File: src/rtl/instruction_fetch_unit.sv
// Purpose: front-end fetch stage; owns the PC and one outstanding imem request, and feeds decode from a registered output.
// Latency: one instruction every 2 cycles at best (request cycle, response cycle); output is registered.
// Backpressure: stall_fetch holds the output register; a single skid entry absorbs one in-flight response.
//
// Ports: clk/reset (async, active-high); load/pc_in redirect from the flow controller;
//   stall_fetch from decode; imem_req/imem_addr/imem_ready request channel;
//   imem_rvalid/imem_rdata response channel; fetch_valid/fetch_instruction/fetch_pc
//   to decode; instruction_memory_busy (= !fetch_valid) back to the flow controller.
// Optional: define FETCH_ADDR_ERROR_EN to add fetch_addr_error and trap misaligned redirects.
module instruction_fetch_unit #(
  parameter logic [31:0] RESET_PC = 32'hBFC0_0000
) (
  input  logic        clk,
  input  logic        reset,
  input  logic        load,
  input  logic [31:0] pc_in,
  input  logic        stall_fetch,
  output logic        imem_req,
  output logic [31:0] imem_addr,
  input  logic        imem_ready,
  input  logic        imem_rvalid,
  input  logic [31:0] imem_rdata,
  output logic        fetch_valid,
  output logic [31:0] fetch_instruction,
  output logic [31:0] fetch_pc,
  output logic        instruction_memory_busy
`ifdef FETCH_ADDR_ERROR_EN
  , output logic      fetch_addr_error
`endif
);

  typedef enum logic [1:0] {S_REQ, S_WAIT, S_DROP} state_t;

  state_t      state_q, state_d;
  logic [31:0] pc_q, pc_d;
  logic        skid_vld_q, skid_vld_d;
  logic [31:0] skid_instr_q, skid_instr_d;
  logic [31:0] skid_pc_q, skid_pc_d;
  logic        fv_q, fv_d;
  logic [31:0] fi_q, fi_d;
  logic [31:0] fpc_q, fpc_d;
  logic        halt;

`ifdef FETCH_ADDR_ERROR_EN
  // halt_q: parked after a misaligned redirect until the next load.
  // err_owed_q: the error pseudo-instruction still has to reach the output register.
  logic halt_q, halt_d;
  logic err_owed_q, err_owed_d;
  logic err_q, err_d;
  assign halt             = halt_q;
  assign fetch_addr_error = err_q;
  // pc_q holds the raw misaligned target while halted; never present it to memory.
  assign imem_addr        = {pc_q[31:2], 2'b00};
`else
  logic unused_pc_in_lsbs;
  assign unused_pc_in_lsbs = ^pc_in[1:0];
  assign halt              = 1'b0;
  assign imem_addr         = pc_q;
`endif

  logic consume, slot_free, accept, resp;

  assign consume   = fv_q & ~stall_fetch;
  assign slot_free = ~fv_q | consume;
  // No new request while a skid entry is parked: keeps at most one response unplaced.
  assign imem_req  = ~reset & (state_q == S_REQ) & ~skid_vld_q & ~halt;
  assign accept    = imem_req & imem_ready;
  assign resp      = (state_q == S_WAIT) & imem_rvalid;

  assign fetch_valid             = fv_q;
  assign fetch_instruction       = fi_q;
  assign fetch_pc                = fpc_q;
  assign instruction_memory_busy = ~fv_q;

  always_comb begin
    state_d      = state_q;
    pc_d         = pc_q;
    skid_vld_d   = skid_vld_q;
    skid_instr_d = skid_instr_q;
    skid_pc_d    = skid_pc_q;
    fv_d         = fv_q;
    fi_d         = fi_q;
    fpc_d        = fpc_q;
`ifdef FETCH_ADDR_ERROR_EN
    halt_d       = halt_q;
    err_owed_d   = err_owed_q;
    err_d        = err_q;
`endif
    if (load) begin
      pc_d       = {pc_in[31:2], 2'b00};
      skid_vld_d = 1'b0;
      // A stalled decode still owns the current output; otherwise it leaves this cycle.
      if (!stall_fetch) fv_d = 1'b0;
      // Any request already accepted must have its response absorbed in S_DROP.
      unique case (state_q)
        S_REQ:   state_d = accept ? S_DROP : S_REQ;
        S_WAIT:  state_d = imem_rvalid ? S_REQ : S_DROP;
        default: state_d = imem_rvalid ? S_REQ : S_DROP;
      endcase
`ifdef FETCH_ADDR_ERROR_EN
      if (pc_in[1:0] != 2'b00) begin
        pc_d       = pc_in;
        halt_d     = 1'b1;
        err_owed_d = 1'b1;
      end else begin
        halt_d     = 1'b0;
        err_owed_d = 1'b0;
      end
`endif
    end else begin
      if (skid_vld_q && slot_free) begin
        fv_d  = 1'b1;
        fi_d  = skid_instr_q;
        fpc_d = skid_pc_q;
`ifdef FETCH_ADDR_ERROR_EN
        err_d = 1'b0;
`endif
        // A response landing while the skid drains goes behind it to keep order.
        if (resp) begin
          skid_instr_d = imem_rdata;
          skid_pc_d    = pc_q;
        end else begin
          skid_vld_d   = 1'b0;
        end
      end else if (resp) begin
        if (slot_free) begin
          fv_d  = 1'b1;
          fi_d  = imem_rdata;
          fpc_d = pc_q;
`ifdef FETCH_ADDR_ERROR_EN
          err_d = 1'b0;
`endif
        end else begin
          skid_vld_d   = 1'b1;
          skid_instr_d = imem_rdata;
          skid_pc_d    = pc_q;
        end
`ifdef FETCH_ADDR_ERROR_EN
      end else if (err_owed_q && slot_free) begin
        fv_d       = 1'b1;
        fi_d       = 32'h0;
        fpc_d      = pc_q;
        err_d      = 1'b1;
        err_owed_d = 1'b0;
`endif
      end else if (consume) begin
        fv_d = 1'b0;
      end

      unique case (state_q)
        S_REQ:   if (accept) state_d = S_WAIT;
        S_WAIT:  if (imem_rvalid) begin
                   pc_d    = pc_q + 32'd4;
                   state_d = S_REQ;
                 end
        default: if (imem_rvalid) state_d = S_REQ;
      endcase
    end
  end

  always_ff @(posedge clk or posedge reset) begin
    if (reset) begin
      state_q      <= S_REQ;
      pc_q         <= RESET_PC;
      skid_vld_q   <= 1'b0;
      skid_instr_q <= 32'h0;
      skid_pc_q    <= 32'h0;
      fv_q         <= 1'b0;
      fi_q         <= 32'h0;
      fpc_q        <= 32'h0;
`ifdef FETCH_ADDR_ERROR_EN
      halt_q       <= 1'b0;
      err_owed_q   <= 1'b0;
      err_q        <= 1'b0;
`endif
    end else begin
      state_q      <= state_d;
      pc_q         <= pc_d;
      skid_vld_q   <= skid_vld_d;
      skid_instr_q <= skid_instr_d;
      skid_pc_q    <= skid_pc_d;
      fv_q         <= fv_d;
      fi_q         <= fi_d;
      fpc_q        <= fpc_d;
`ifdef FETCH_ADDR_ERROR_EN
      halt_q       <= halt_d;
      err_owed_q   <= err_owed_d;
      err_q        <= err_d;
`endif
    end
  end

endmodule

File: config.mk
export PLATFORM = asap7
export DESIGN_NAME = instruction_fetch_unit
export DESIGN_NICKNAME = d
export VERILOG_FILES = /design/src/rtl/instruction_fetch_unit.sv
export SDC_FILE = /design/constraint.sdc
export NUM_CORES = 1
export LEC_CHECK = 0
export ABC_AREA = 1
export BUFFER_PORTS_ARGS = -buffer_cell BUFx2_ASAP7_75t_R
export CAP_MARGIN = 20
export CORE_ASPECT_RATIO = 1.75
export CORE_MARGIN = 1
export CORE_UTILIZATION = 40
export CORNER = BC
export DETAILED_ROUTE_END_ITERATION = 16
export HOLD_SLACK_MARGIN = 15.0
export PLACE_DENSITY = 0.65
export RECOVER_POWER = 25
export REMOVE_ABC_BUFFERS = 1
export SYNTH_ARGS = -nofsm -noshare
export SYNTH_HDL_FRONTEND = slang
export SYNTH_SLANG_ARGS = --single-unit
File: constraint.sdc
# times in ps, capacitances in fF
create_clock -name clk -period 1040 [get_ports clk]
set_input_delay 156 -clock clk [delete_from_list [all_inputs] [get_ports clk]]
set_output_delay 156 -clock clk [all_outputs]
set_load 1 [all_outputs]
==> results of run 1 <==
==> worst reg2reg max path: cells and delay by family, from the launching register on <==
kind | cells | stage delay (ps)
AND/OR/NAND/NOR | 3 | 216
buffers and inverters | 2 | 84
flip-flops | 1 | 48
AO/OA/AOI/OAI | 2 | 94
==> path summary, 6_finish.rpt <==
check	startpoint	endpoint	slack, ps	cells after the start
worst max-delay path	load	skid_pc_q[30]	470	8
min in group asynchronous	reset	skid_instr_q[10]	193	2
max in group asynchronous	reset	imem_addr[29]	649	3
worst min-delay path	fetch_instruction[14]	fetch_instruction[14]	38	1
worst max register to register	state_q[1]	skid_pc_q[30]	583	7
worst min register to register	fetch_instruction[14]	fetch_instruction[14]	38	1
==> flip-flops by register name, indices dropped and copies added (netlist names) <==
signal / cells
fetch_instruction: 32
fetch_pc: 30
fetch_valid: 1
imem_addr: 30
skid_instr_q: 32
skid_pc_q: 30
skid_vld_q: 1
state_q: 2
==> synth_stat cells <==
cell,instances,area share [%]
NAND2x1,159,11
DFFASRHQNx1,158,47
OAI21x1,144,13
INVx1,105,3.6
NOR2x1,102,6.9
AO21x1,82,5.6
BUFx2,31,1.8
AND2x2,16,1.1
AO22x1,14,1.4
XOR2x2,14,1.7
AOI22x1,12,1.4
AOI21x1,11,1.0
BUFx3,10,0.68
BUFx12f,6,1.2
BUFx4f,6,0.54
AND4x1,5,0.40
OA21x2,5,0.40
INVx2,4,0.18
AO221x1,3,0.34
AND3x1,2,0.14
NAND3x1,2,0.25
AND3x4,1,0.16
AO31x2,1,0.18
BUFx6f,1,0.11
INVx3,1,0.057
NAND2x2,1,0.11
NOR2x2,1,0.11
NOR3x1,1,0.12
OA211x2,1,0.091
OR2x2,1,0.068
TIEHIx1,1,0.034
TIELOx1,1,0.034
==> kinds of logic (layout without fill, tap and decap cells) <==
family          after synthesis  count (layout)  synth area share (%)
flops                       158             158                 46.50
other cells                   2             162               0.06792
simple gates                291             291                 20.17
xor+xnor                     14              14                 1.743
buf+inv                     164             309                 8.116
compound gates              273             273                 23.40
==> per-layer routing <==
| metal | vias up | part of all wire [%] | global-route usage (%) |
|---|---|---|---|
| M7 | - | 0 | 0 |
| M6 | 0 | 0 | 0 |
| M5 | 0 | 3.6 | 2.913 |
| M4 | 87 | 7.9 | 2.683 |
| M3 | 384 | 52 | 16.87 |
| M2 | 4800 | 36 | 16.65 |
| M1 | 3297 | - | - |
==> stage by stage <==
step | power (mW) | setup slack, ps
finish | 0.7407 | 470.2
global route | 0.7646 | 492.6
CTS | 0.7476 | 566.6
detailed placement | 0.4456 | 507.8
global placement | 0.4440 | 510.4
floorplan | 0.3861 | 333.5
==> cell type report <==
class	instances	area (sq um)
timing repair buffer	168	12.42
inverter	110	4.899
tie	162	7.086
clock buffer	26	7.130
clock inverter	5	0.4520
sequential	158	59.89
tap	174	5.074
multi-input combinational	578	58.42
fill	1678	161.7
==> power breakdown <==
group / switching [mW] / internal (mW) / total [mW] / leakage (nW)
Combinational: 0.0715 / 0.0732 / 0.145 / 52.8
Sequential: 0.0348 / 0.260 / 0.295 / 19.5
Clock: 0.103 / 0.198 / 0.301 / 7.43
==> impl_metrics.csv, run 1 <==
group,metric,value,unit
floorplanning,dieHeight,25.74,um
setup_path,worstPathCellList,"BUFx2, INVx2, NAND2x2, INVx3, OA21x2, BUFx6f, NAND2x1, OAI21x1",
power,cellPowerDensity,4767,nW/um^2
setup_path,crit_buf_inv,4,
timing,hold_ws,37.93,ps
cts,cts_sinks,158,
global_routing,grt_pass1_vias,7924,
cts,cts_tree,"done",
setup_path,crit_path_end_kind,"flop",
final_layout,nets,1265,
cts,cts_setup_buffers,0,
timing,fin_tns_setup,0,ps
timing,worst_slew_pin_slew,373.5,ps
setup_path,cp_max_fo,82,
timing,hold_viol,0,
power,peakVddDrop,1.722,mV
setup_path,required,1082,ps
cts,root_buffer,"BUFx8",
global_routing,overflow,0,
synthesis,synth_cell_types,32,
drt,m4_length,203,um
final_layout,final_util,49.00,%
setup_path,path_delay_family,"buffers and inverters",
placement,dpl.hpwl,1.815,mm
timing,setup_viol,0,
setup_path,cp.arrival,612,ps
drt,drc,0,
placement,port_buffers,162,
placement,dp.cells,1350,
timing,period_needed,569.8,ps
timing,slew_headroom,-16.72,%
status,status,"finished, violations left",
hold_path,hp-class,"flop to flop",
synthesis,syn_avg_cell_area,0.1428,sq um
drt,dr_wl_m3,1.344,mm
global_routing,grt_usage,8.013,%
final_layout,layout-drive-gt1-share,20.38,%
final_layout,final_area,155.4,sq um
placement,gp_congestion,0.5391,
floorplanning,ios,169,
placement,placed_area,147.9,sq um
timing,fin_skew,4.967,ps
cts,cts_buffer_depth,2,
drt,antenna_left,0,
synthesis,ys_seq_elements,158,
timing,finalCritPeriodShare,54.79,%
synthesis,synth-seq-area-share,46.50,%
drt,routed_wl,2.585,mm
floorplanning,start_util,40.62,%
drt,drt_iter0_drc,121,
synthesis,synthesis.area,128.8,sq um
floorplanning,rows,87,
cts,cts.repair.resized,0,
cts,clkLatencyLatePin,60,ps
floorplanning,core_area,317.1,sq um
final_layout,final_cell_count_no_fill,1381,
drt,firstDrtPassIters,4,
cts,numCtsBuffers,17,
cts,clk_pin_slew,10,ps
drt,vias_per_cell,6.204,
cts,htree_levels,4,
floorplanning,dieArea,400.6,sq um
setup_path,cp-start-kind,"input port",
cts,ctsHoldBuffers,0,
setup_path,max_stage_delay,74,ps
floorplanning,die_w,15.56,um
global_routing,grt_pass1_wl,4.086,mm
drt,dr_total_vias,8568,
drt,wl_per_cell,1.872,um
setup_path,path_class,"input port to flop",
drt,wl_m2,943,um
synthesis,yosys_warnings,1,
final_layout,diodes,0,
flow_run,timing.max_cap.violations,1,
final_layout,layout_common_cells,"165 x BUFx2, 158 x NAND2x1, 158 x DFFASRHQNx1, 158 x TIEHIx1, 144 x OAI21x1",
power,power.leakage,79.77,nW
timing,max_freq,1755,MHz
synthesis,synthCells,902,
final_layout,flow.area_growth_from_synthesis,20.64,%
setup_path,crit_slowest_cell,"OA21x2",
timing,grt_setup_unrepaired,"no",
final_layout,layout_commonest_cell,"BUFx2",
status,failed_checks,"max-capacitance violations, max-slew violations",
timing,drv_slew,95,
global_routing,grt_max_degree,125,
Power figures use the tool's default switching activity.
==> run 2, diff against run 1 <==
Settings changed: PLACE_DENSITY 0.65 to 0.67.
Clock period 1040 ps to 480 ps, I/O delays scaled along.
==> run 2 against run 1 <==
Net effect:
- the run still ends with max-capacitance violations, max-slew violations unresolved
- clock-buffer cell count decreased by 4
- register-to-register slack got worse by 410 ps
- via count increased by 0.47%
- global-route usage increased by 0.33 points
- sequential power increased by 120%
- cell area increased by 0.67%
- highest routed layer unchanged
- cell count increased by 1.0%
- hold slack got worse by 14 ps
- combinational power increased by 120%
==> impl_metrics.csv, run 2 (synthesized netlist as in run 1, its figures left out) <==
group,metric,value,unit
setup_path,crit_path_end_kind,"flop",
setup_path,path_class,"flop to flop",
power,total_power,1.576,mW
final_layout,diodes,0,
status,status,"finished, violations left",
drt,dr_total_vias,8608,
floorplanning,dieHeight,25.74,um
setup_path,cp.arrival,347,ps
final_layout,final_area,156.4,sq um
final_layout,nets,1278,
placement,pre_cts_slack,153.5,ps
drt,drc,0,
floorplanning,dieArea,400.6,sq um
cts,cts_setup_buffers,0,
cts,clkLatencyLatePin,61,ps
cts,clk_pin_slew,11,ps
global_routing,grt_pass1_wl,4.282,mm
timing,worst_slew_pin_slew,343.9,ps
global_routing,grt_usage,8.346,%
final_layout,layout_common_cells,"164 x BUFx2, 158 x NAND2x1, 158 x DFFASRHQNx1, 158 x TIEHIx1, 144 x OAI21x1",
drt,wl_per_cell,1.902,um
placement,port_buffers,162,
floorplanning,die_w,15.56,um
setup_path,cp_max_fo,41,
global_routing,grt_pass1_vias,8323,
power,cellPowerDensity,10080,nW/um^2
global_routing,grt_max_degree,98,
cts,cts.repair.resized,0,
final_layout,layout-drive-gt1-share,21.29,%
drt,firstDrtPassIters,4,
cts,root_buffer,"BUFx8",
final_layout,final_cell_count_no_fill,1395,
final_layout,flow.area_growth_from_synthesis,21.44,%
final_layout,final_util,49.32,%
setup_path,cp-start-kind,"flop",
timing,hold_viol,0,
timing,drv_slew,98,
floorplanning,core_area,317.1,sq um
power,peakVddDrop,3.737,mV
power,power.leakage,81.29,nW
cts,htree_levels,4,
placement,dpl.hpwl,1.960,mm
timing,setup_slack,176.3,ps
timing,setup_viol,0,
timing,grt_setup_unrepaired,"no",
status,failed_checks,"max-capacitance violations, max-slew violations",
global_routing,overflow,0,
drt,vias_per_cell,6.171,
floorplanning,start_util,40.62,%
timing,period_needed,303.7,ps
final_layout,layout_commonest_cell,"BUFx2",
timing,fin_skew,4.739,ps
cts,ctsHoldBuffers,0,
placement,dp.cells,1363,
cts,numCtsBuffers,17,
flow_run,timing.max_cap.violations,1,
floorplanning,ios,169,
placement,placed_area,149.3,sq um
setup_path,required,523,ps
drt,antenna_left,0,
placement,gp_congestion,0.5435,
cts,cts_tree,"done",
cts,cts_buffer_depth,2,
timing,max_freq,3293,MHz
timing,slew_headroom,-7.455,%
timing,finalCritPeriodShare,63.27,%
cts,cts_sinks,158,
hold_path,hp-class,"input port to flop",
drt,routed_wl,2.653,mm
drt,drt_iter0_drc,139,
floorplanning,rows,87,
## run 2: final timing paths
| kind | startpoint | end | slack, ps | depth (start not counted) |
|---|---|---|---|---|
| setup / recovery | state_q[0] | skid_instr_q[19] | 176 | 8 |
| hold / removal | pc_in[2] | imem_addr[2] | 24 | 2 |
| setup reg to reg | state_q[0] | skid_instr_q[19] | 176 | 8 |
| hold reg to reg | fetch_instruction[11] | fetch_instruction[11] | 38 | 1 |
| max in group asynchronous | reset | imem_addr[24] | 244 | 3 |
| min in group asynchronous | reset | skid_instr_q[28] | 88 | 3 |
## run 2: where the power goes
group	total (mW)	internal (mW)	switching [mW]	leakage, nW
logic	0.314	0.158	0.156	54.7
clock network	0.622	0.392	0.231	7.03
registers	0.639	0.564	0.0758	19.5
## run 2: metal layers
metal	wire, um	vias up	GRT usage [%]
M4	203	83	2.692
M1	-	3324	-
M3	1409	389	18.05
M7	0	-	0
M6	0	0	0
M5	97	0	2.824
M2	942	4812	17.04
## run 2: worst max-delay path, cell delays in order (launching register included)
cell and delay (ps):
DFFASRHQNx1 48, INVx2 9, AND3x4 21, NAND2x2 18
INVx3 34, OA21x2 63, BUFx6f 36, NAND2x1 16
OAI21x1 8
## run 2: cell type report
cell class	instances	area, sq um
clock inverters	10	0.8894
flip-flops and latches	158	59.89
multi-input cells	578	58.42
tie cells	162	7.086
inverters	110	4.899
repair buffers	181	13.79
well taps	174	5.074
clock buffers	22	6.357
fillers	1716	160.7
## run 2: per-stage QoR
stage               TNS (ps)  hold WS [ps]
floorplan             -227.8         36.96
global placement           0         37.92
detailed placement         0         38.09
CTS                        0         16.20
global route               0         21.92
finish                     0         23.98
==> run 3, diff against run 2 <==
Settings changed: PLACE_DENSITY 0.67 to 0.65.
Clock period 480 ps to 290 ps, I/O delays scaled along.
==> run 3 against run 2 <==
Net effect:
- the run now ends clean
- sequential cell count unchanged
- via count increased by 6.3%
- cell area increased by 6.2%
- first-iteration DRC count increased by 16%
- non-clock buffer count increased by 127
- largest power group unchanged
==> impl_metrics.csv, run 3 (synthesized netlist as in run 1, its figures left out) <==
group,metric,value,unit
final_layout,flow.area_growth_from_synthesis,28.93,%
cts,cts_buffer_depth,2,
final_layout,layout_common_cells,"284 x BUFx2, 158 x NAND2x1, 158 x DFFASRHQNx1, 158 x TIEHIx1, 144 x OAI21x1",
final_layout,final_util,52.37,%
cts,cts_sinks,158,
floorplanning,start_util,40.62,%
floorplanning,core_area,317.1,sq um
setup_path,critPathLaunch,"state_q[0]",
status,status,"finished, final reports clean",
power,total_power,2.635,mW
power,peakVddDrop,5.068,mV
timing,fin_tns_setup,0,ps
timing,setup_slack,42.00,ps
timing,worst_slew_pin_slew,243.4,ps
global_routing,grt_pass1_vias,8653,
timing,period_needed,248.0,ps
placement,pre_cts_slack,54.51,ps
cts,htree_levels,4,
cts,root_buffer,"BUFx8",
drt,routed_wl,2.700,mm
timing,setup_viol,0,
floorplanning,die_w,15.56,um
cts,numCtsBuffers,17,
drt,vias_per_cell,6.013,
power,cellPowerDensity,15870,nW/um^2
hold_path,hp-class,"input port to flop",
timing,max_freq,4032,MHz
global_routing,grt_usage,8.591,%
drt,firstDrtPassIters,2,
timing,fin_skew,4.961,ps
timing,hold_viol,0,
power,p_sw,757.7,uW
cts,clkLatencyLatePin,61,ps
timing,finalCritPeriodShare,85.52,%
power,switching_share,28.76,%
power,internal_power,1.877,mW
setup_path,cp.arrival,290,ps
cts,clk_pin_slew,11,ps
hold_path,hold_start,"pc_in[2]",
setup_path,path_class,"flop to flop",
final_layout,layout-drive-gt1-share,28.66,%
final_layout,diodes,0,
final_layout,nets,1405,
placement,port_buffers,162,
drt,dr_total_vias,9146,
power,p_clk_share,38.9,%
placement,placed_area,150.5,sq um
cts,cts_tree,"done",
final_layout,final_area,166.1,sq um
timing,slew_headroom,23.93,%
drt,drt_iter0_drc,161,
drt,wl_per_cell,1.775,um
global_routing,overflow,0,
setup_path,rrSetupSlack,42,ps
floorplanning,rows,87,
setup_path,reg2reg_from,"state_q[0]",
power,seqPwrFrac,40.1,%
setup_path,cp-start-kind,"flop",
final_layout,layout_commonest_cell,"BUFx2",
timing,drv_slew,0,
global_routing,grt_pass1_wl,4.409,mm
placement,gp_congestion,0.5494,
power,power.leakage,88.00,nW
drt,antenna_left,0,
floorplanning,ios,169,
global_routing,grt_max_degree,67,
floorplanning,dieArea,400.6,sq um
flow_run,timing.max_cap.violations,0,
setup_path,required,332,ps
floorplanning,dieHeight,25.74,um
setup_path,crit_path_end_kind,"flop",
drt,drc,0,
setup_path,cp_max_fo,45,
power,pwr-share-comb,21.0,%
cts,cts.repair.resized,0,
timing,grt_setup_unrepaired,"no",
placement,dpl.hpwl,1.958,mm
==> run 3: cell types whose count changed in the layout (fill, tap and decap cells not counted), sizes merged <==
cell,previous run,this run
BUF,203,332
INV,120,117
==> run 3: path summary, 6_finish.rpt <==
check / endpoint / depth (start not counted)
worst max-delay path: skid_instr_q[1] / 8
worst min register to register: fetch_instruction[31] / 1
worst min-delay path: imem_addr[2] / 4
max in group asynchronous: imem_addr[29] / 5
worst max register to register: skid_instr_q[1] / 8
min in group asynchronous: fetch_instruction[24] / 5
==> run 3: power groups by stage <==
| stage | clock (mW) | sequential, mW | combinational, mW |
|---|---|---|---|
| final | 1.03 | 1.06 | 0.553 |
| after detailed placement | 0 | 1.07 | 0.526 |
| after global routing | 1.07 | 1.07 | 0.589 |
| after global placement | 0 | 1.07 | 0.522 |
| after CTS | 1.04 | 1.06 | 0.562 |
| after floorplan | 0 | 1.07 | 0.316 |
==> run 3: stage by stage <==
step / hold slack, ps / cells
2_1_floorplan: 36.96 / 1008
3_3_place_gp: 37.89 / 1373
3_5_place_dp: 38.06 / 1373
4_1_cts: 15.26 / 1521
5_1_grt: 15.75 / 1521
6_report: 18.79 / 1521
==> run 3: final cells by class <==
type,instances,area [sq um]
clock buffer,24,6.561
clock inverter,7,0.5978
fill,1690,151.0
inverter,110,4.899
multi-input combinational,578,58.42
sequential,158,59.89
tap,174,5.074
tie,162,7.086
timing repair buffer,308,23.53
==> run 3: timing repair <==
action | CTS | global route
setup buffers | 0 | 0
hold endpoints to repair | 102 | 0
hold buffers | 117 | 0
==> run 3: worst max-delay path, stage by stage, from the launching register on <==
cell         delay (ps)
DFFASRHQNx1          48
INVx2                 8
AND3x4               21
NAND2x2              17
INVx3                 9
OA21x2               38
BUFx24               31
NAND2x1              16
OAI21x1               8
==> run 3: per-layer routing <==
metal	routed length [um]	global-route usage [%]	part of all wire (%)
M7	0	0	0
M6	0	0	0
M5	86	2.834	3.2
M4	191	2.311	7.1
M3	1422	18.29	53
M2	999	18.40	37
